[config.mk]
export PLATFORM = asap7
export DESIGN_NAME = display_scan_mux
export DESIGN_NICKNAME = d
export VERILOG_FILES = /design/src/rtl/display_scan_mux.sv
export SDC_FILE = /design/constraint.sdc
export NUM_CORES = 1
export LEC_CHECK = 0
export ABC_AREA = 1
export BUFFER_PORTS_ARGS = -buffer_cell BUFx3_ASAP7_75t_R
export CAP_MARGIN = 20
export CORE_ASPECT_RATIO = 0.6
export CORE_MARGIN = 1.2
export CORE_UTILIZATION = 54
export CORNER = WC
export CTS_CLUSTER_DIAMETER = 50
export DETAILED_ROUTE_END_ITERATION = 7
export HOLD_SLACK_MARGIN = 10.0
export PLACE_DENSITY = 0.76
export SLEW_MARGIN = 20
export SYNTH_ARGS = -nofsm -noshare
export SYNTH_HDL_FRONTEND = slang
export SYNTH_SLANG_ARGS = --single-unit
[constraint.sdc]
# times in ps, capacitances in fF
create_clock -name clock -period 465 [get_ports clock]
set_input_delay 46.5 -clock clock [delete_from_list [all_inputs] [get_ports clock]]
set_output_delay 46.5 -clock clock [all_outputs]
set_load 2 [all_outputs]
[src/rtl/display_scan_mux.sv]
// display_scan_mux: multiplexed 7-segment driver with a glyph buffer that only updates at frame boundaries.
// Define SCAN_BLINK_EN to blank the segments on alternate BLINK_FRAMES-frame periods while piscar is high.
module display_scan_mux #(
  parameter int N_DIGITS     = 4,
  parameter int CLK_DIV      = 1000,
  parameter int BLINK_FRAMES = 64
) (
  input  logic                  clock,
  input  logic                  reset,
  input  logic [4*N_DIGITS-1:0] caracteres,
  input  logic                  carregar,
  input  logic                  piscar,
  output logic                  pendente,
  output logic [6:0]            segmentos,
  output logic [N_DIGITS-1:0]   anodos
);
  localparam int PW = $clog2(CLK_DIV);
  localparam int IW = N_DIGITS > 2 ? $clog2(N_DIGITS) : 1;
  localparam logic [6:0] ROM [16] = '{7'h3F, 7'h06, 7'h5B, 7'h4F, 7'h66, 7'h6D, 7'h7D, 7'h07,
                                      7'h7F, 7'h6F, 7'h79, 7'h6D, 7'h73, 7'h39, 7'h40, 7'h00};
  logic [PW-1:0]              r_presc;
  logic [IW-1:0]              r_idx;
  logic [N_DIGITS-1:0][3:0]   r_shadow, r_stage;
  logic                       w_tick, w_frame, w_blank;
  logic [6:0]                 w_glyph;
  assign w_tick  = r_presc == PW'(CLK_DIV - 1);
  assign w_frame = w_tick && r_idx == IW'(N_DIGITS - 1);
  assign w_glyph = ROM[r_shadow[r_idx]];
`ifdef SCAN_BLINK_EN
  localparam int FW = BLINK_FRAMES > 1 ? $clog2(BLINK_FRAMES) : 1;
  logic [FW-1:0] r_fc;
  logic          r_phase;
  assign w_blank = piscar & r_phase;
  always_ff @(posedge clock) begin
    if (reset) begin
      r_fc    <= '0;
      r_phase <= 1'b0;
    end else if (w_frame) begin
      r_fc    <= r_fc == FW'(BLINK_FRAMES - 1) ? '0 : r_fc + 1'b1;
      r_phase <= r_phase ^ (r_fc == FW'(BLINK_FRAMES - 1));
    end
  end
`else
  logic w_unused;
  assign w_unused = piscar & (BLINK_FRAMES > 0);
  assign w_blank  = 1'b0;
`endif
  always_ff @(posedge clock) begin
    if (reset) begin
      r_presc   <= '0;
      r_idx     <= '0;
      r_shadow  <= {N_DIGITS{4'hF}};
      r_stage   <= {N_DIGITS{4'hF}};
      pendente  <= 1'b0;
      segmentos <= 7'h7F;
      anodos    <= '1;
    end else begin
      r_presc <= w_tick ? '0 : r_presc + 1'b1;
      if (w_tick) r_idx <= w_frame ? '0 : r_idx + 1'b1;
      if (carregar) r_stage <= caracteres;
      // a load landing on the boundary itself supersedes the staged data, so skip this copy
      if (w_frame && pendente && !carregar) r_shadow <= r_stage;
      pendente  <= carregar | (pendente & ~w_frame);
      anodos    <= ~(N_DIGITS'(1) << r_idx);
      segmentos <= w_blank ? 7'h7F : ~w_glyph;
    end
  end
endmodule

==> flow_summary_export.csv, run 1 <==
group,metric,value,unit
timing,timing.final.hold_violations,0,
power_and_ir_drop,switching_fraction_of_total_power,22.92,%
job,maxCapViolCount,0,
clock_tree,cts-root-to-sink-buffers,2,
power_and_ir_drop,vdd_ir_drop_max,2879,uV
power_and_ir_drop,share_comb_of_total_power,9.7,%
die,core_region_area,72.78,um2
finish,area_growth,8.396,%
critical_path,cp-startpoint,"r_idx[0]",
grt,globalRoute.busiestLayer,"M2",
routing,routedLengthm2,266,um
clock_tree,tritoncts_clock_tree,"done",
clock_tree,tritoncts.num_buffers,5,
timing,rsz0062_at_grt,"false",
timing,max_slew_margin_vs_limit,40.05,%
grt,grt.overflow.total,0,
placed_design,gp_congestion,0.5322,
timing,max_clock_freq,2429,MHz
synth,syn_avg_cell_area,0.1314,um2
placed_design,dp.final_hpwl,438.5,um
critical_path,critPathLaunchType,"flop",
clock_tree,clock-sinks,56,
routing,routed_wl,565,um
finish,most-common-layout-cells,"DFFHQNx1_ASAP7_75t_R (56), NOR2x1_ASAP7_75t_R (41), INVx1_ASAP7_75t_R (36), OAI21x1_ASAP7_75t_R (36), BUFx3_ASAP7_75t_R (33)",
routing,m4_wirelength,43,um
finish,antennaDiodeCount,0,
grt,grt_pass1_vias,2250,
routing,detail_route.iter0.violations,23,
synth,sequential_cell_area_fraction_in_the_yosys_report,39.34,%
grt,groute.layer.m4.usage,3.193,%
placed_design,place_area,44.13,um2
placed_design,detailedPlace.worstSlack,57.75,ps
finish,layout_commonest_cell,"DFFHQNx1_ASAP7_75t_R",
critical_path,crit-reg2reg-launch,"r_idx[0]",
timing,timing.final.max_slew_violations,0,
placed_design,post-place-cells,385,
critical_path,worstSetupEndpointType,"flop",
clock_tree,postCtsSetupBuffers,0,
finish,instances_no_fill,393,
synth,synthesis.nets,336,
critical_path,crit_path_max_fanout,18,
routing,drcViolationCount,0,
synth,synth_unique_cells,28,
die,fp.dieW,13.72,um
routing,count_of_vias_placed_by_the_detailed_router,2317,
outcome,run_status,"complete, no violations",
grt,grt_max_degree,40,
critical_path,critPathKind,"reg2reg",
finish,stdcell_area,44.99,um2
grt,grt_pass1_wl,1000,um
routing,route.antenna.remaining_nets,0,
placed_design,placement.io_buffers,30,
clock_tree,worst_skew_pair.late_latency,85,ps
synth,synth_cells,316,
grt,m3_usage,10.23,%
critical_path,worst_ep_arrival_time,476,ps
routing,route.m3.wl,244,um
timing,period_needed,411.7,ps
synth,synth-seq-cells,56,
timing,totalNegativeSetupSlack,0,ps
finish,nNetsFinal,365,
timing,period_share,88.55,%
power_and_ir_drop,cellPowerDensity,4241,nW/um2
timing,timing.final.ws_setup,53.26,ps
power_and_ir_drop,p_int,0.1465,mW
routing,first_drt_pass_iteration_count,3,
min_path,holdCritStartpoint,"caracteres[10]",
die,floorplan.initialDensity,57.03,%
synth,ys_warn_count,1,
critical_path,timing.critical_path.required,529,ps
synth,syn_area,41.51,um2
timing,fin_skew,5.660,ps
clock_tree,worst_setup_hold_path_clk_slew,43,ps
min_path,timing.hold.worst.class,"in2reg",
timing,worst_pin_slew,191.9,ps
routing,drt-vias-per-instance,5.896,
clock_tree,postCtsResizedCells,0,
clock_tree,h-tree-depth,2,
finish,proportion_of_layout_cells_with_a_drive_suffix_above_1,27.54,%
routing,drt-wirelength-per-cell,1.438,um
power_and_ir_drop,seqPwrFrac,60.7,%
clock_tree,root_buffer,"BUFx4_ASAP7_75t_R",
die,die_footprint,126.1,um2
grt,grtUsagem2,14.35,%
die,fp.dieH,9.191,um
timing,timing.final.setup_violations,0,
clock_tree,post_cts_hold_buffer_count,1,
power_and_ir_drop,clkPwrFrac,29.5,%
grt,gr-usage-all-layers,6.006,%
power_and_ir_drop,power.static_leakage,563.4,nW
die,io_pins,32,
power_and_ir_drop,switchingPower,0.04373,mW
die,placementRows,24,
## critical path, stage by stage, from the launching register on
cell                  delay, ps
DFFHQNx1_ASAP7_75t_R         81
BUFx3_ASAP7_75t_R            64
NOR2x1_ASAP7_75t_R           40
INVx1_ASAP7_75t_R            36
OR2x2_ASAP7_75t_R            99
OAI21x1_ASAP7_75t_R          41
NAND2x2_ASAP7_75t_R          25
## Yosys cell counts
master | n | area share, %
AND3x4_ASAP7_75t_R | 1 | 0.49
BUFx3_ASAP7_75t_R | 2 | 0.42
INVx3_ASAP7_75t_R | 4 | 0.70
BUFx12f_ASAP7_75t_R | 3 | 1.9
AND3x1_ASAP7_75t_R | 3 | 0.63
AOI21x1_ASAP7_75t_R | 23 | 6.5
INVx2_ASAP7_75t_R | 5 | 0.70
INVx6_ASAP7_75t_R | 1 | 0.28
AND2x2_ASAP7_75t_R | 18 | 3.8
BUFx6f_ASAP7_75t_R | 2 | 0.70
OA21x2_ASAP7_75t_R | 3 | 0.74
AO21x1_ASAP7_75t_R | 4 | 0.84
NOR3x2_ASAP7_75t_R | 2 | 1.4
INVx1_ASAP7_75t_R | 36 | 3.8
AND4x1_ASAP7_75t_R | 2 | 0.49
DFFHQNx1_ASAP7_75t_R | 56 | 39
NOR3x1_ASAP7_75t_R | 1 | 0.39
NAND3x1_ASAP7_75t_R | 2 | 0.77
NAND2x2_ASAP7_75t_R | 12 | 4.2
BUFx5_ASAP7_75t_R | 1 | 0.28
OR2x2_ASAP7_75t_R | 1 | 0.21
OAI21x1_ASAP7_75t_R | 36 | 10
NOR2x2_ASAP7_75t_R | 3 | 1.1
NAND3x2_ASAP7_75t_R | 1 | 0.70
BUFx2_ASAP7_75t_R | 7 | 1.2
NAND2x1_ASAP7_75t_R | 26 | 5.5
NOR2x1_ASAP7_75t_R | 41 | 8.6
OR3x1_ASAP7_75t_R | 20 | 4.2
## final cells by class
class | count | area, um2
Inverter | 46 | 2.274
Fill cell | 384 | 27.79
Multi-Input combinational cell | 199 | 21.02
Sequential cell | 56 | 16.33
Clock buffer | 7 | 0.7873
Tap cell | 48 | 1.400
Timing Repair Buffer | 37 | 3.178
## path summary, 6_finish.rpt
| check | endpoint | slack [ps] | cells past startpoint |
|---|---|---|---|
| max | r_shadow[2] | 53 | 6 |
| min | r_stage[10] | 22 | 3 |
| max reg2reg | r_shadow[2] | 53 | 6 |
| min reg2reg | r_shadow[2] | 94 | 3 |
## power groups by stage
stage | combinational (mW) | clock [mW] | sequential [mW]
after global placement | 0.0185 | 0 | 0.121
after global routing | 0.0198 | 0.0605 | 0.116
after detailed placement | 0.0187 | 0 | 0.121
after floorplan | 0.0145 | 0 | 0.120
final | 0.0186 | 0.0563 | 0.116
after CTS | 0.0188 | 0.0575 | 0.116
## per-layer routing
metal,vias to the layer above,part of all wire [%]
M7,-,0
M6,0,0
M5,0,1.9
M4,15,7.6
M3,58,43
M2,1204,47
M1,1040,-
## kinds of logic (layout without fill, tap and decap cells)
family | count (synthesis) | after routing | synth area share [%]
simple gates | 133 | 133 | 32.49
compound gates | 66 | 66 | 18.16
buf+inv | 61 | 90 | 10.01
flops | 56 | 56 | 39.34
## flip-flops by register name, summed over array words and instances, names as in the netlist
| signal | flops |
|---|---|
| r_presc | 10 |
| r_stage | 16 |
| pendente | 1 |
| segmentos | 7 |
| r_idx | 2 |
| anodos | 4 |
| r_shadow | 16 |
## per-stage QoR
stage                     power (mW)  hold slack (ps)  utilization (%)
after global routing          0.1964            17.03            61.82
after CTS                     0.1923            19.78            61.82
after global placement        0.1390            91.58            60.64
final                         0.1908            21.73            61.82
after floorplan               0.1349            61.02                -
after detailed placement      0.1393            91.89            60.64
(Power assumes the default switching activity.)
==> run 2: changes to the inputs <==
==> constraint.sdc (replaced) <==
# times in ps, capacitances in fF
create_clock -name clock -period 519 [get_ports clock]
set_input_delay 51.9 -clock clock [delete_from_list [all_inputs] [get_ports clock]]
set_output_delay 51.9 -clock clock [all_outputs]
set_load 2 [all_outputs]
==> run 2 against run 1 <==
Effect of this change:
- sequential power is 10% lower
- register-to-register slack improved by 36 ps
- clock skew rose by 0.62 ps
- non-clock buffer count fell by 2
- fmax shrank 4.1%
- global-route usage fell by 0.11 points
- count of clock-buffer cells in the layout increased by 1
- total power shrank 6.1%
- final cell count decreased by 0.25%
- core utilization increased by 0.10 points
- largest cell class unchanged
==> flow_summary_export.csv, run 2 (same netlist as run 1, synthesis figures left out) <==
group,metric,value,unit
outcome,run_status,"complete, no violations",
timing,timing.final.hold_violations,0,
die,floorplan.initialDensity,57.03,%
timing,max_clock_freq,2329,MHz
grt,grt.overflow.total,0,
routing,drt-wirelength-per-cell,1.418,um
timing,rsz0062_at_grt,"false",
timing,max_slew_margin_vs_limit,40.69,%
grt,grt_max_degree,33,
finish,most-common-layout-cells,"DFFHQNx1_ASAP7_75t_R (56), NOR2x1_ASAP7_75t_R (41), INVx1_ASAP7_75t_R (36), OAI21x1_ASAP7_75t_R (36), BUFx3_ASAP7_75t_R (31)",
power_and_ir_drop,design_power_total,0.1792,mW
min_path,holdCritStartpoint,"reset",
routing,count_of_vias_placed_by_the_detailed_router,2368,
critical_path,reg2regPathDepth,8,
power_and_ir_drop,vdd_ir_drop_max,2157,uV
timing,fin_hold_ws,17.97,ps
timing,period_needed,429.3,ps
critical_path,ff2ff_setup_slack,90,ps
finish,fillCellCount,401,
placed_design,placement.io_buffers,30,
die,fp.dieW,13.72,um
grt,gr-usage-all-layers,5.899,%
critical_path,timing.critical_path.required,600,ps
die,placementRows,24,
min_path,hold_depth,2,
placed_design,dp.final_hpwl,438.2,um
clock_tree,worst_skew_pair.late_latency,85,ps
die,core_region_area,72.78,um2
clock_tree,cts-root-to-sink-buffers,2,
clock_tree,tritoncts.num_buffers,5,
clock_tree,root_buffer,"BUFx4_ASAP7_75t_R",
power_and_ir_drop,power.static_leakage,564.5,nW
die,fp.dieH,9.191,um
job,maxCapViolCount,0,
critical_path,critPathLaunchType,"flop",
timing,timing.final.setup_violations,0,
power_and_ir_drop,cellPowerDensity,3975,nW/um2
min_path,min_delay_worst_endpoint,"pendente",
timing,totalNegativeSetupSlack,0,ps
routing,first_drt_pass_iteration_count,2,
critical_path,crit-reg2reg-launch,"r_idx[0]",
finish,area_growth,8.571,%
critical_path,worst_ep_arrival_time,510,ps
clock_tree,clock-sinks,56,
routing,route.m3.wl,227,um
finish,layout_commonest_cell,"DFFHQNx1_ASAP7_75t_R",
routing,m4_wirelength,46,um
die,io_pins,32,
clock_tree,postCtsResizedCells,0,
routing,drt-vias-per-instance,6.041,
timing,fin_skew,6.276,ps
routing,routed_wl,556,um
clock_tree,h-tree-depth,2,
clock_tree,tritoncts_clock_tree,"done",
placed_design,gp_congestion,0.5282,
timing,period_share,82.71,%
routing,drcViolationCount,0,
routing,route.antenna.remaining_nets,0,
die,die_footprint,126.1,um2
finish,proportion_of_layout_cells_with_a_drive_suffix_above_1,27.33,%
timing,timing.final.max_slew_violations,0,
finish,nNetsFinal,363,
routing,detail_route.iter0.violations,47,
clock_tree,worst_setup_hold_path_clk_slew,44,ps
finish,largestRegisters,"r_shadow x16, r_stage x16, r_presc x10",
critical_path,worstSetupEndpointType,"flop",
routing,routedLengthm2,271,um
finish,antennaDiodeCount,0,
timing,worst_pin_slew,189.8,ps
critical_path,crit_path_max_fanout,10,
critical_path,critPathKind,"reg2reg",
grt,grt_pass1_vias,2289,
critical_path,r2r_end,"segmentos[5]",
clock_tree,postCtsSetupBuffers,0,
min_path,timing.hold.worst.class,"in2reg",
grt,grt_pass1_wl,999,um
-- run 2: cell types whose count changed in the layout (fill, tap and decap cells not counted) --
cell	change
BUFx3_ASAP7_75t_R	-2
BUFx4f_ASAP7_75t_R	+1
BUFx10_ASAP7_75t_R	+1
BUFx2_ASAP7_75t_R	-1
-- run 2: final cells by class --
type	instances	area (um2)	area share, %
multi-input combinational	199	21.02	46.65
sequential	56	16.33	36.23
clock buffer	8	1.035	2.297
tap	48	1.400	3.106
inverter	46	2.274	5.047
timing repair buffer	35	3.003	6.665
-- run 2: repair_timing --
item | 4_1_cts | 5_1_grt
hold endpoints to repair | 1 | 0
hold buffers | 1 | 0
endpoints found under the setup margin | 0 | 0
-- run 2: where the power goes --
group,switching [mW],internal (mW)
Combinational,0.00857,0.00758
Sequential,0.00162,0.102
Clock,0.0297,0.0290
-- run 2: how the worst max path moves through the flow --
stage | startpoint | to | slack (ps) | depth (start not counted)
3_3_place_gp | r_idx[1] | r_shadow[5] | 97 | 5
3_5_place_dp | r_idx[1] | r_shadow[2] | 93 | 5
4_1_cts | r_idx[0] | segmentos[5] | 88 | 8
6_report | r_idx[0] | segmentos[5] | 90 | 8
5_1_grt | r_idx[0] | segmentos[5] | 68 | 8
2_1_floorplan | r_presc[8] | r_shadow[6] | 141 | 7
-- run 2: per-stage QoR --
step / setup WS [ps] / instances / instance area (um2) / util, %
after global routing: 68.35 / 392 / 45.07 / 61.92
after detailed placement: 93.20 / 383 / 43.96 / 60.40
after floorplan: 140.7 / 316 / 41.51 / -
final: 89.72 / 392 / 45.07 / 61.92
after global placement: 96.66 / 383 / 43.96 / 60.40
after CTS: 87.86 / 392 / 45.07 / 61.92
-- run 2: worst max-delay path, stage by stage (launching register included) --
cell and delay, ps:
DFFHQNx1_ASAP7_75t_R 129, BUFx3_ASAP7_75t_R 71, NOR2x1_ASAP7_75t_R 29, OAI21x1_ASAP7_75t_R 29, INVx1_ASAP7_75t_R 26, NOR2x2_ASAP7_75t_R 33
NOR2x2_ASAP7_75t_R 34, AOI21x1_ASAP7_75t_R 42, OAI21x1_ASAP7_75t_R 28
-- run 2: layer usage --
metal	GRT usage, %	share of wire (%)
M7	0	0
M6	0	0
M5	1.339	1.8
M4	2.635	8.3
M3	9.670	41
M2	15.18	49
==> run 3: changes to the inputs <==
--- a/config.mk
+++ b/config.mk
@@ -5,7 +5,7 @@
 export SDC_FILE = /design/constraint.sdc
 export NUM_CORES = 1
 export LEC_CHECK = 0
-export ABC_AREA = 1
+export ABC_AREA = 0
 export BUFFER_PORTS_ARGS = -buffer_cell BUFx3_ASAP7_75t_R
 export CAP_MARGIN = 20
 export CORE_ASPECT_RATIO = 0.6
==> constraint.sdc (replaced) <==
# times in ps, capacitances in fF
create_clock -name clock -period 430 [get_ports clock]
set_input_delay 43 -clock clock [delete_from_list [all_inputs] [get_ports clock]]
set_output_delay 43 -clock clock [all_outputs]
set_load 2 [all_outputs]
==> run 3 against run 2 <==
Effect of this change:
- final cell count shrank 2.6%
- non-clock buffer count rose by 27
- via count up 1.0%
- register-to-register slack lost 78 ps
- fmax grew 2.6%
- worst setup slack lost 78 ps
- count of clock-buffer cells in the layout shrank 3
- synthesized area decreased by 12%
- global-route usage up 0.31 points
- critical path depth down 2
- flip-flop and latch count stayed put
- clock skew grew 5.8 ps
- critical endpoint is now r_presc[7]
==> flow_summary_export.csv, run 3 <==
group,metric,value,unit
clock_tree,h-tree-depth,2,
synth,syn_avg_cell_area,0.1301,um2
finish,stdcell_area,42.38,um2
critical_path,timing.critical_path.required,502,ps
grt,grt_max_degree,46,
synth,synth-seq-cells,56,
synth,synth_ff_type,"DFFHQNx1_ASAP7_75t_R",
synth,synth_cells,282,
synth,ys_warn_count,1,
clock_tree,root_buffer,"BUFx2_ASAP7_75t_R",
die,fp.dieW,13.04,um
die,floorplan.initialDensity,55.81,%
min_path,holdCritStartpoint,"carregar",
die,fp.dieH,8.784,um
routing,route.antenna.remaining_nets,0,
placed_design,dp.final_hpwl,406.5,um
finish,area_growth,15.54,%
routing,drcViolationCount,0,
grt,grt.overflow.total,0,
timing,fin_hold_ws,19.13,ps
timing,timing.final.setup_violations,0,
placed_design,place_area,40.21,um2
critical_path,critPathLaunchType,"flop",
job,maxCapViolCount,0,
critical_path,critPathKind,"reg2reg",
routing,drt-wirelength-per-cell,1.469,um
critical_path,crit_path_max_fanout,3,
finish,antennaDiodeCount,0,
die,io_pins,32,
routing,detail_route.iter0.violations,59,
synth,synth_unique_cells,26,
synth,yosys.cell_count.top_type,"NAND2x1_ASAP7_75t_R",
critical_path,cp-startpoint,"r_presc[1]",
critical_path,worst_ep_arrival_time,490,ps
grt,gr-usage-all-layers,6.213,%
synth,synthesis.nets,302,
power_and_ir_drop,design_power_total,0.1983,mW
synth,post-synth-top-area-fraction,44.52,%
critical_path,worstSetupEndpointType,"flop",
finish,largestRegisters,"r_shadow x16, r_stage x16, r_presc x10",
routing,routed_wl,561,um
clock_tree,cts-root-to-sink-buffers,2,
finish,layout_commonest_cell,"NAND2x1_ASAP7_75t_R",
timing,fin_skew,12.11,ps
timing,timing.final.hold_violations,0,
die,placementRows,23,
routing,routedLengthm2,244,um
synth,synth_adder_area_share,0,%
synth,syn_area,36.68,um2
synth,asyncSetResetFlopFracSynth,0,%
finish,proportion_of_layout_cells_with_a_drive_suffix_above_1,40.77,%
grt,grt_pass1_wl,946,um
synth,simple_gate_fraction_of_synth_area,30.25,%
timing,worst_pin_slew,194.5,ps
clock_tree,worst_skew_pair.late_latency,93,ps
synth,synth_common_cells,"NAND2x1_ASAP7_75t_R (61), DFFHQNx1_ASAP7_75t_R (56), INVx1_ASAP7_75t_R (24)",
power_and_ir_drop,power.static_leakage,538.7,nW
routing,m4_wirelength,47,um
timing,timing.final.max_slew_violations,0,
routing,drt-vias-per-instance,6.262,
finish,layout.core_utilization,64.49,%
clock_tree,clock-sinks,56,
synth,sequential_cell_area_fraction_in_the_yosys_report,44.52,%
synth,synth_compound_area_share,16.69,%
timing,period_needed,418.3,ps
clock_tree,tritoncts.num_buffers,5,
grt,grt_pass1_vias,2292,
clock_tree,tritoncts_clock_tree,"done",
synth,ys_top_cells_by_area,"DFFHQNx1_ASAP7_75t_R (45%), NAND2x1_ASAP7_75t_R (15%), AO21x1_ASAP7_75t_R (5.5%)",
routing,count_of_vias_placed_by_the_detailed_router,2392,
timing,max_clock_freq,2390,MHz
placed_design,placement.io_buffers,30,
die,core_region_area,65.73,um2
outcome,run_status,"complete, no violations",
critical_path,crit-reg2reg-launch,"r_presc[1]",
timing,totalNegativeSetupSlack,0,ps
placed_design,gp_congestion,0.5231,
routing,route.m3.wl,247,um
timing,rsz0062_at_grt,"false",
finish,most-common-layout-cells,"NAND2x1_ASAP7_75t_R (61), DFFHQNx1_ASAP7_75t_R (56), BUFx2_ASAP7_75t_R (36)",
power_and_ir_drop,vdd_ir_drop_max,3078,uV
power_and_ir_drop,cellPowerDensity,4679,nW/um2
synth,synth_xor_xnor_area_share,1.749,%
finish,nNetsFinal,355,
routing,first_drt_pass_iteration_count,4,
clock_tree,worst_setup_hold_path_clk_slew,87,ps
die,die_footprint,114.5,um2
synth,synth_area_leader_cell,"DFFHQNx1_ASAP7_75t_R",
min_path,timing.hold.worst.class,"in2reg",
synth,largest_family_of_logic_cells_by_synthesized_area,"simple AND/OR/NAND/NOR gates",
timing,max_slew_margin_vs_limit,39.22,%
timing,period_share,97.29,%
[run 3: path summary, 6_finish.rpt]
check / to / slack, ps / cells after the start
min reg2reg: r_shadow[15] / 96 / 2
min: pendente / 19 / 4
max: r_presc[7] / 12 / 6
max reg2reg: r_presc[7] / 12 / 6
[run 3: stage by stage]
step	cells	worst slack (ps)
final	382	11.65
after CTS	380	0.1949
after global placement	355	19.85
after global routing	382	0.2617
after detailed placement	355	17.64
after floorplan	282	-2.221
[run 3: area by class of cell]
class | instances | area [um2]
well taps | 46 | 1.341
inverters | 24 | 1.064
repair buffers | 62 | 5.001
clock inverters | 3 | 0.3353
fillers | 352 | 23.34
multi-input cells | 186 | 17.95
flip-flops and latches | 56 | 16.33
clock buffers | 5 | 0.3645
[run 3: cells by family after synthesis]
family,after synthesis
AND/OR/NAND/NOR,125
XOR/XNOR,4
AO/OA/AOI/OAI,57
buffers and inverters,40
flip-flops,56
[run 3: critical path, cell delays in order (launching register included)]
cell and delay, ps:
DFFHQNx1_ASAP7_75t_R 99, BUFx2_ASAP7_75t_R 43, OR4x1_ASAP7_75t_R 68, OR3x1_ASAP7_75t_R 59
OR2x2_ASAP7_75t_R 48, XOR2x2_ASAP7_75t_R 51, AND2x2_ASAP7_75t_R 27
[run 3: layer usage]
metal  track usage (%)  part of all wire, %
M2               14.20                   43
M3               11.24                   44
M4               2.793                  8.4
M5               2.302                  3.7
M6                   0                    0
M7                   0                    0
[run 3: timing repair]
action                                  in CTS  in global routing
resized for setup                            0                  2
hold buffers                                17                  0
setup buffers                                0                  2
endpoints found under the setup margin       0                 16
hold endpoints to repair                    17                  0
[run 3: where the power goes]
part	internal [mW]	total (mW)	switching, mW
Combinational	0.00939	0.0165	0.00675
Clock	0.0142	0.0562	0.0420
Sequential	0.123	0.126	0.00195
